**src/rtl/usi_pkg.sv**
```systemverilog
// usi_pkg: shared types and field positions for the USI UART transmitter.
// Holds the FSM state enum, parameters-word field layout and frame helpers.
package usi_pkg;

   typedef enum logic [2:0] {
      IDLE,
      START,
      DATA,
      PARITY,
      STOP
   } state_t;

   localparam int LEN_LSB     = 0;
   localparam int LEN_W       = 2;
   localparam int PAR_EN_BIT  = 2;
   localparam int PAR_ODD_BIT = 3;
   localparam int STOP2_BIT   = 4;
   localparam int CFG_W       = 5;

   // Index of the last data bit: 4..7 for 5..8 data bits.
   function automatic logic [2:0] last_bit(input logic [CFG_W-1:0] cfg);
      return 3'd4 + {1'b0, cfg[LEN_LSB +: LEN_W]};
   endfunction

   // Parity over the bits actually sent; inverted for odd parity.
   function automatic logic frame_parity(input logic [7:0]       data,
                                         input logic [CFG_W-1:0] cfg);
      logic [7:0] mask;
      mask = ~(8'hE0 << cfg[LEN_LSB +: LEN_W]);
      return (^(data & mask)) ^ cfg[PAR_ODD_BIT];
   endfunction

endpackage

```
**src/rtl/usi_baud_tick.sv**
```systemverilog
// usi_baud_tick: bit-period counter, counts 0..period-1 and wraps.
// Ports: CLK, RST (async high), clear (hold at 0), period, tick (count==period-1).
module usi_baud_tick (
   input  logic        CLK,
   input  logic        RST,
   input  logic        clear,
   input  logic [31:0] period,
   output logic        tick
);

   logic [31:0] count;

   assign tick = (count == period - 32'd1);

   always_ff @(posedge CLK or posedge RST) begin
      if (RST) begin
         count <= '0;
      end else if (clear || tick) begin
         count <= '0;
      end else begin
         count <= count + 32'd1;
      end
   end

endmodule

```
**src/rtl/usi_uart_tx.sv**
```systemverilog
// usi_uart_tx: single-frame UART transmitter with 5-8 data bits, optional parity, 1/2 stop.
// Ports: CLK, RST, start, tx_data, clkdiv, parameters in; tx, busy, done, error out.
module usi_uart_tx
   import usi_pkg::*;
(
   input  logic        CLK,
   input  logic        RST,
   input  logic        start,
   input  logic [31:0] tx_data,
   input  logic [31:0] clkdiv,
   input  logic [31:0] parameters,
   output logic        tx,
   output logic        busy,
   output logic        done,
   output logic        error
);

   state_t           state;
   logic [31:0]      div_q;
   logic [CFG_W-1:0] cfg_q;
   logic [7:0]       shreg;
   logic             par_q;
   logic [2:0]       bit_cnt;
   logic             stop2;
   logic             tick;
   logic             clear;
   logic             unused;

   assign unused = ^{tx_data[31:8], parameters[31:CFG_W]};

   // Counter idles at zero so the first bit period starts cleanly.
   assign clear = (state == IDLE);

   usi_baud_tick u_baud (
      .CLK    (CLK),
      .RST    (RST),
      .clear  (clear),
      .period (div_q),
      .tick   (tick)
   );

   always_ff @(posedge CLK or posedge RST) begin
      if (RST) begin
         state   <= IDLE;
         tx      <= 1'b1;
         busy    <= 1'b0;
         done    <= 1'b0;
         error   <= 1'b0;
         div_q   <= '0;
         cfg_q   <= '0;
         shreg   <= '0;
         par_q   <= 1'b0;
         bit_cnt <= '0;
         stop2   <= 1'b0;
      end else begin
         done  <= 1'b0;
         error <= 1'b0;
         if (state == IDLE) begin
            if (start) begin
               if (clkdiv == 32'd0) begin
                  error <= 1'b1;
               end else begin
                  div_q <= clkdiv;
                  cfg_q <= parameters[CFG_W-1:0];
                  shreg <= tx_data[7:0];
                  par_q <= frame_parity(tx_data[7:0],
                                        parameters[CFG_W-1:0]);
                  state <= START;
                  tx    <= 1'b0;
                  busy  <= 1'b1;
               end
            end
         end else begin
            // Requests during a frame are rejected, frame continues.
            error <= start;
            if (tick) begin
               case (state)
                  START: begin
                     state   <= DATA;
                     tx      <= shreg[0];
                     bit_cnt <= '0;
                  end
                  DATA: begin
                     if (bit_cnt == last_bit(cfg_q)) begin
                        stop2 <= 1'b0;
                        if (cfg_q[PAR_EN_BIT]) begin
                           state <= PARITY;
                           tx    <= par_q;
                        end else begin
                           state <= STOP;
                           tx    <= 1'b1;
                        end
                     end else begin
                        bit_cnt <= bit_cnt + 3'd1;
                        shreg   <= shreg >> 1;
                        tx      <= shreg[1];
                     end
                  end
                  PARITY: begin
                     state <= STOP;
                     tx    <= 1'b1;
                  end
                  STOP: begin
                     if (cfg_q[STOP2_BIT] && !stop2) begin
                        stop2 <= 1'b1;
                     end else begin
                        state <= IDLE;
                        busy  <= 1'b0;
                        done  <= 1'b1;
                     end
                  end
                  default: state <= IDLE;
               endcase
            end
         end
      end
   end

endmodule
```
**config.mk**
```make
export PLATFORM = asap7
export DESIGN_NAME = usi_uart_tx
export DESIGN_NICKNAME = d
export VERILOG_FILES = /design/src/rtl/usi_pkg.sv /design/src/rtl/usi_baud_tick.sv /design/src/rtl/usi_uart_tx.sv
export SDC_FILE = /design/constraint.sdc
export NUM_CORES = 1
export LEC_CHECK = 0
export BUFFER_PORTS_ARGS = -buffer_cell BUFx4_ASAP7_75t_R
export CAP_MARGIN = 30
export CORE_MARGIN = 1
export CORE_UTILIZATION = 40
export CORNER = TC
export CTS_CLUSTER_DIAMETER = 5
export CTS_CLUSTER_SIZE = 10
export DETAILED_ROUTE_END_ITERATION = 12
export PLACE_DENSITY_LB_ADDON = 0.15
export SLEW_MARGIN = 30
export SYNTH_ARGS = -nofsm -noshare
export SYNTH_HDL_FRONTEND = slang
export SYNTH_HIERARCHICAL = 1
export SYNTH_MINIMUM_KEEP_SIZE = 0
export SYNTH_SLANG_ARGS = --single-unit
```
**constraint.sdc**
```tcl
# times in ps, capacitances in fF
create_clock -name CLK -period 1165 [get_ports CLK]
set_input_delay 233 -clock CLK [delete_from_list [all_inputs] [get_ports CLK]]
set_output_delay 233 -clock CLK [all_outputs]
set_load 2 [all_outputs]
```
==> impl_metrics.json, run 1 <==
{
  "holdPathStages": 1,
  "required_ps": 1214,
  "grt_pass1_vias": 5592,
  "drt-initial-drc-count": 207,
  "max_cap_viol_count": 0,
  "clock-root-buffer": "BUFx4",
  "criticalPathCategory": "reg2reg",
  "seq_area_frac_synth": 0.387,
  "worstMarginPinSlew_ps": 207,
  "io_buffers": 51,
  "place_area_um2": 95.7,
  "clock.fmax_mhz": 1410,
  "num_rows": 54,
  "finClkSkew_ps": 5.82,
  "firstDrtPassIters": 3,
  "m3_length_um": 842,
  "gp_congestion": 0.562,
  "drc": 0,
  "critPathLaunchType": "flip-flop",
  "num-nets-final": 823,
  "yosysWarnings": 33,
  "wl_per_cell_um": 2.10,
  "total_power_mw": 0.279,
  "clk_pin_slew_ps": 29,
  "start_util": 0.404,
  "hold_path_end": "busy",
  "antenna_left": 0,
  "holdBufCountCts": 0,
  "synthToLayoutAreaGrowth_pct": 13.0,
  "synthCells": 604,
  "coreArea_um2": 213,
  "synthesis.area_um2": 86.1,
  "routed.top_layer": "M5",
  "worstSkewPairLatency_ps": 67,
  "post_cts_resize_count": 0,
  "synth.area.top_cells": "DFFASRHQNx1 (39%), XNOR2x2 (9.7%), OR3x1 (7.6%)",
  "gr-usage-all-layers": 0.0778,
  "overflow": 0,
  "pin_count": 103,
  "die_area_um2": 278,
  "rsz0062_at_grt": "false",
  "synth_commonest_cells": "DFFASRHQNx1 (88), OR3x1 (75), OA21x2 (61), INVx1 (59), XNOR2x2 (52)",
  "cts_buffers": 9,
  "ir_worst_vdd_uv": 839,
  "synth_ff_type": "DFFASRHQNx1",
  "synthMostInstantiatedCell": "DFFASRHQNx1",
  "slew_headroom": 0.352,
  "r2r-start": "div_q[1]",
  "cts_sinks": 88,
  "post-synth-top-area-fraction": 0.387,
  "ys_types": 36,
  "timing.hold.ws_ps": 55.6,
  "setup_viol": 0,
  "grt_pass1_wl_mm": 2.84,
  "cts_setup_buffers": 0,
  "timing.final.hold_violations": 0,
  "min_from": "busy",
  "status": "completed",
  "fin_util": 0.456,
  "wl_m2_um": 755,
  "reg2reg_slack_ps": 454,
  "final_max_slew_viol_count": 0,
  "arrival_ps": 760,
  "fin_crit_sh": 0.610,
  "htreeDepth": 3,
  "ys_ff_latch": 88,
  "fp.dieW_um": 16.7,
  "setup_tns_ps": 0,
  "end_kind": "flip-flop",
  "routed_via_density": 7.15,
  "r2r_cells": 12,
  "hold_path.class": "reg2reg",
  "power.density_mw_per_mm2": 2870,
  "cts_buffer_depth": 2,
  "leakage_nw": 70.3,
  "dp_hpwl_mm": 1.26,
  "vias": 5981,
  "cts_tree": "built",
  "antenna_cells": 0,
  "min_period_ps": 711,
  "async_flop_share": 1.00,
  "fin_area_um2": 97.3,
  "die_h_um": 16.7,
  "path_max_fanout": 33,
  "drive_gt1_frac": 0.376,
  "synth.avg_cell_area_um2": 0.143,
  "grt_max_degree": 57,
  "yosysTopAreaCell": "DFFASRHQNx1",
  "wl_mm": 1.76,
  "dr_wl_m4_um": 125,
  "timing.rr.end": "shreg[7]"
}
==> metrics by stage <==
step / setup slack [ps] / cells
2_1_floorplan: 563 / 690
3_3_place_gp: 466 / 821
3_5_place_dp: 457 / 821
4_1_cts: 454 / 837
5_1_grt: 426 / 837
6_report: 454 / 837
==> sequential cells by signal (all words and copies together) (netlist names) <==
name,cells
div_q,32
u_baud/count,32
shreg,8
cfg_q,4
bit_cnt,3
state,3
busy,1
done,1
error,1
par_q,1
stop2,1
tx,1
==> worst max path at each step <==
stage                     cells after the start  slack, ps          to      from
after floorplan                              16        563  bit_cnt[2]  div_q[0]
after global placement                       12        466    shreg[7]  div_q[0]
after detailed placement                     12        457    shreg[7]  div_q[1]
after CTS                                    12        454    shreg[7]  div_q[1]
after global routing                         12        426    shreg[7]  div_q[0]
final                                        12        454    shreg[7]  div_q[1]
==> power breakdown <==
group	switching [mW]	total [mW]	leakage (nW)	internal, mW
combinational	0.0533	0.116	53.5	0.0630
clock	0.0327	0.0521	1.93	0.0194
sequential	0.0119	0.110	14.9	0.0984
total	0.0979	0.279	70.3	0.181
==> area by class of cell <==
cell class                      instances  area [um2]
Timing Repair Buffer                   54        5.47
Fill cell                            1106         116
Tap cell                              108        3.15
Sequential cell                        88        33.4
Inverter                               60        2.68
Multi-Input combinational cell        423        47.2
Tie cell                               88        3.85
Clock inverter                          6       0.525
Clock buffer                           10        1.09
==> layout by cell type (no fill, tap or decap), types with 2 or more instances in the layout <==
cell type and instances:
AND2x2 11, AND3x1 16, AND4x1 4, AO21x1 12, AO221x1 3, AOI211x1 3
AOI21x1 8, BUFx3 3, BUFx4 60, DFFASRHQNx1 88, INVx1 58, INVx3 3
INVx4 2, NAND2x1 10, NAND2x2 2, NOR2x1 19, OA211x2 32, OA21x2 61
OAI21x1 20, OAI22x1 2, OR2x2 15, OR3x1 75, OR4x1 39, OR5x1 6
TIEHIx1 88, XNOR2x2 52, XOR2x2 24
==> layer usage <==
metal / track usage / vias up
M2: 0.198 / 3426
M6: 0 / 0
M5: 0.0183 / 0
M1: - / 2272
M4: 0.0192 / 29
M3: 0.147 / 254
M7: 0 / -
==> logic make-up after synthesis <==
logic type,count (synthesis),share of synthesized area
AND/OR/NAND/NOR,203,0.220
AO/OA/AOI/OAI,144,0.186
buffers and inverters,91,0.0640
flip-flops,88,0.387
XOR/XNOR,76,0.142
other,2,0.00102
==> worst max-delay path, stage by stage (launching register included) <==
cell and delay [ps]:
DFFASRHQNx1 60, INVx1 26, OR4x1 68, OR3x1 71
OR3x1 41, AO222x2 43, OR5x1 46, OR5x2 105
NOR2x1 57, NAND2x1 29, OR4x1 64, OAI21x1 42
AO21x1 32
(Power assumes the default switching activity.)
==> inputs of run 2 (changes only) <==
ABC_AREA = 1   (was default)
clock period = 600 ps   (was 1165 ps; I/O delays follow)
==> impl_metrics.json, run 2 <==
{
  "status": "completed",
  "path_max_fanout": 11,
  "firstDrtPassIters": 3,
  "wl_per_cell_um": 1.79,
  "grt_max_degree": 43,
  "yosysTopAreaCell": "DFFASRHQNx1",
  "critPathLaunchType": "flip-flop",
  "synthToLayoutAreaGrowth_pct": 12.9,
  "power.density_mw_per_mm2": 8260,
  "final_max_slew_viol_count": 0,
  "required_ps": 649,
  "setup_slack_ps": 46.9,
  "start_util": 0.408,
  "final_cell_mix": "NOR2x1 (178), INVx1 (107), DFFASRHQNx1 (88), TIEHIx1 (88), NAND2x1 (86)",
  "cts_buffer_depth": 2,
  "drive_gt1_frac": 0.203,
  "yosysWarnings": 33,
  "dp_hpwl_mm": 1.49,
  "synth.avg_cell_area_um2": 0.130,
  "rsz0062_at_grt": "false",
  "swShare": 0.471,
  "p_switching_mw": 0.444,
  "max_cap_viol_count": 0,
  "share_comb_of_total_power": 0.595,
  "criticalPathCategory": "reg2reg",
  "pwr-share-clk": 0.119,
  "ys_ff_latch": 88,
  "gr-usage-all-layers": 0.0727,
  "cts_tree": "built",
  "pwr-share-seq": 0.287,
  "antenna_left": 0,
  "die_h_um": 17.9,
  "drc": 0,
  "slew_headroom": 0.548,
  "synthCells": 775,
  "synthMostInstantiatedCell": "NOR2x1",
  "num-nets-final": 1011,
  "min_period_ps": 553,
  "synth.area.top_cells": "DFFASRHQNx1 (33%), NOR2x1 (15%), XOR2x2 (8.4%)",
  "cts_buffers": 9,
  "setup_tns_ps": 0,
  "clock.fmax_mhz": 1810,
  "pre_cts_ws_ps": 47.5,
  "gp_congestion": 0.543,
  "post-synth-top-area-fraction": 0.330,
  "routed_via_density": 6.11,
  "grt_pass1_wl_mm": 3.00,
  "worstMarginPinSlew_ps": 145,
  "seq_area_frac_synth": 0.330,
  "wl_mm": 1.85,
  "hold_path.class": "reg2reg",
  "cts_setup_buffers": 0,
  "clk_pin_slew_ps": 31,
  "ys_types": 35,
  "ir_worst_vdd_uv": 2480,
  "synthesis.area_um2": 101,
  "final_common_cell": "NOR2x1",
  "drt-initial-drc-count": 87,
  "clock-root-buffer": "BUFx4",
  "p_int_mw": 0.498,
  "async_flop_share": 1.00,
  "fp.dieW_um": 17.9,
  "arrival_ps": 602,
  "fin_crit_sh": 0.922,
  "leakage_nw": 74.0,
  "synth_commonest_cells": "NOR2x1 (178), INVx1 (108), DFFASRHQNx1 (88), NAND2x1 (86)",
  "vias": 6311,
  "post_cts_resize_count": 0,
  "antenna_cells": 0,
  "die_area_um2": 320,
  "cts_sinks": 88,
  "pin_count": 103,
  "num_rows": 58,
  "worstSkewPairLatency_ps": 68,
  "timing.final.hold_violations": 0,
  "end_kind": "flip-flop",
  "finClkSkew_ps": 5.54,
  "holdBufCountCts": 0,
  "reg.largest.list": "div_q: 32 flops, u_baud/count: 32 flops, shreg: 8 flops",
  "htreeDepth": 3,
  "synth_ff_type": "DFFASRHQNx1",
  "io_buffers": 51,
  "grt_pass1_vias": 6114,
  "overflow": 0,
  "setup_viol": 0,
  "coreArea_um2": 248
}
## run 2: cell count changes in the layout (fill, tap and decap cells not counted), moves of 26 or more
cell	before	now
INVx1	58	107
NOR2x1	19	178
AO21x1	12	53
OR3x1	75	5
XNOR2x2	52	15
NAND2x1	10	86
OA211x2	32	2
OA21x2	61	4
XOR2x2	24	53
AOI21x1	8	34
OR4x1	39	0
## run 2: cell families (layout without fill, tap and decap cells)
family,Yosys count,in the layout,synth area share
simple gates,343,343,0.329
xor+xnor,71,71,0.113
other cells,2,88,0.000866
compound gates,140,140,0.154
flops,88,88,0.330
buf+inv,131,187,0.0731
## run 2: area by class of cell
class	count	area, um2
flip-flops and latches	88	33.4
repair buffers	60	6.11
inverters	111	5.00
multi-input cells	554	60.2
well taps	116	3.38
clock inverters	4	0.816
tie cells	88	3.85
clock buffers	12	1.37
fillers	1337	134
## run 2: final timing paths
kind	start	slack [ps]	end	depth (start not counted)
max reg2reg	div_q[1]	47	shreg[1]	16
max in group asynchronous	RST	421	div_q[23]	3
min in group asynchronous	RST	68	shreg[2]	2
min reg2reg	tx	55	tx	1
min	tx	55	tx	1
max	div_q[1]	47	shreg[1]	16
## run 2: through the flow
step | cells | cell area [um2] | utilization | power (mW) | hold WS, ps
global placement | 1017 | 112 | 0.451 | 0.839 | 57.1
detailed placement | 1017 | 112 | 0.451 | 0.840 | 56.6
CTS | 1033 | 114 | 0.460 | 0.951 | 55.3
global route | 1033 | 114 | 0.460 | 0.985 | 56.9
floorplan | 861 | 105 | - | 0.790 | 54.7
finish | 1033 | 114 | 0.460 | 0.942 | 54.8
## run 2: critical path: stages, from the launching register on
cell and delay [ps]:
DFFASRHQNx1 69, INVx1 42, NOR2x2 34, NAND2x2 34, NOR2x1 32, NAND2x2 39, NOR2x1 26, NAND2x1 20
XOR2x1 24, NAND2x1 12, NOR2x1 14, NAND3x1 16, NOR2x1 23, OAI21x1 25, NAND2x1 70, AOI21x1 30
NOR2x2 14
## run 2: power groups by stage
stage	Sequential (mW)	Combinational, mW	Clock [mW]
detailed placement	0.275	0.564	0
global placement	0.275	0.563	0
CTS	0.271	0.566	0.115
global route	0.275	0.591	0.120
finish	0.270	0.560	0.112
floorplan	0.270	0.520	0
## run 2: metal layers
metal	routed length, um	part of all wire	vias up	track usage
M4	93	0.050	37	0.0187
M6	0	0	0	0
M5	40	0.022	0	0.0156
M7	0	0	-	0
M3	940	0.51	179	0.151
M1	-	-	2587	-
M2	773	0.42	3508	0.169
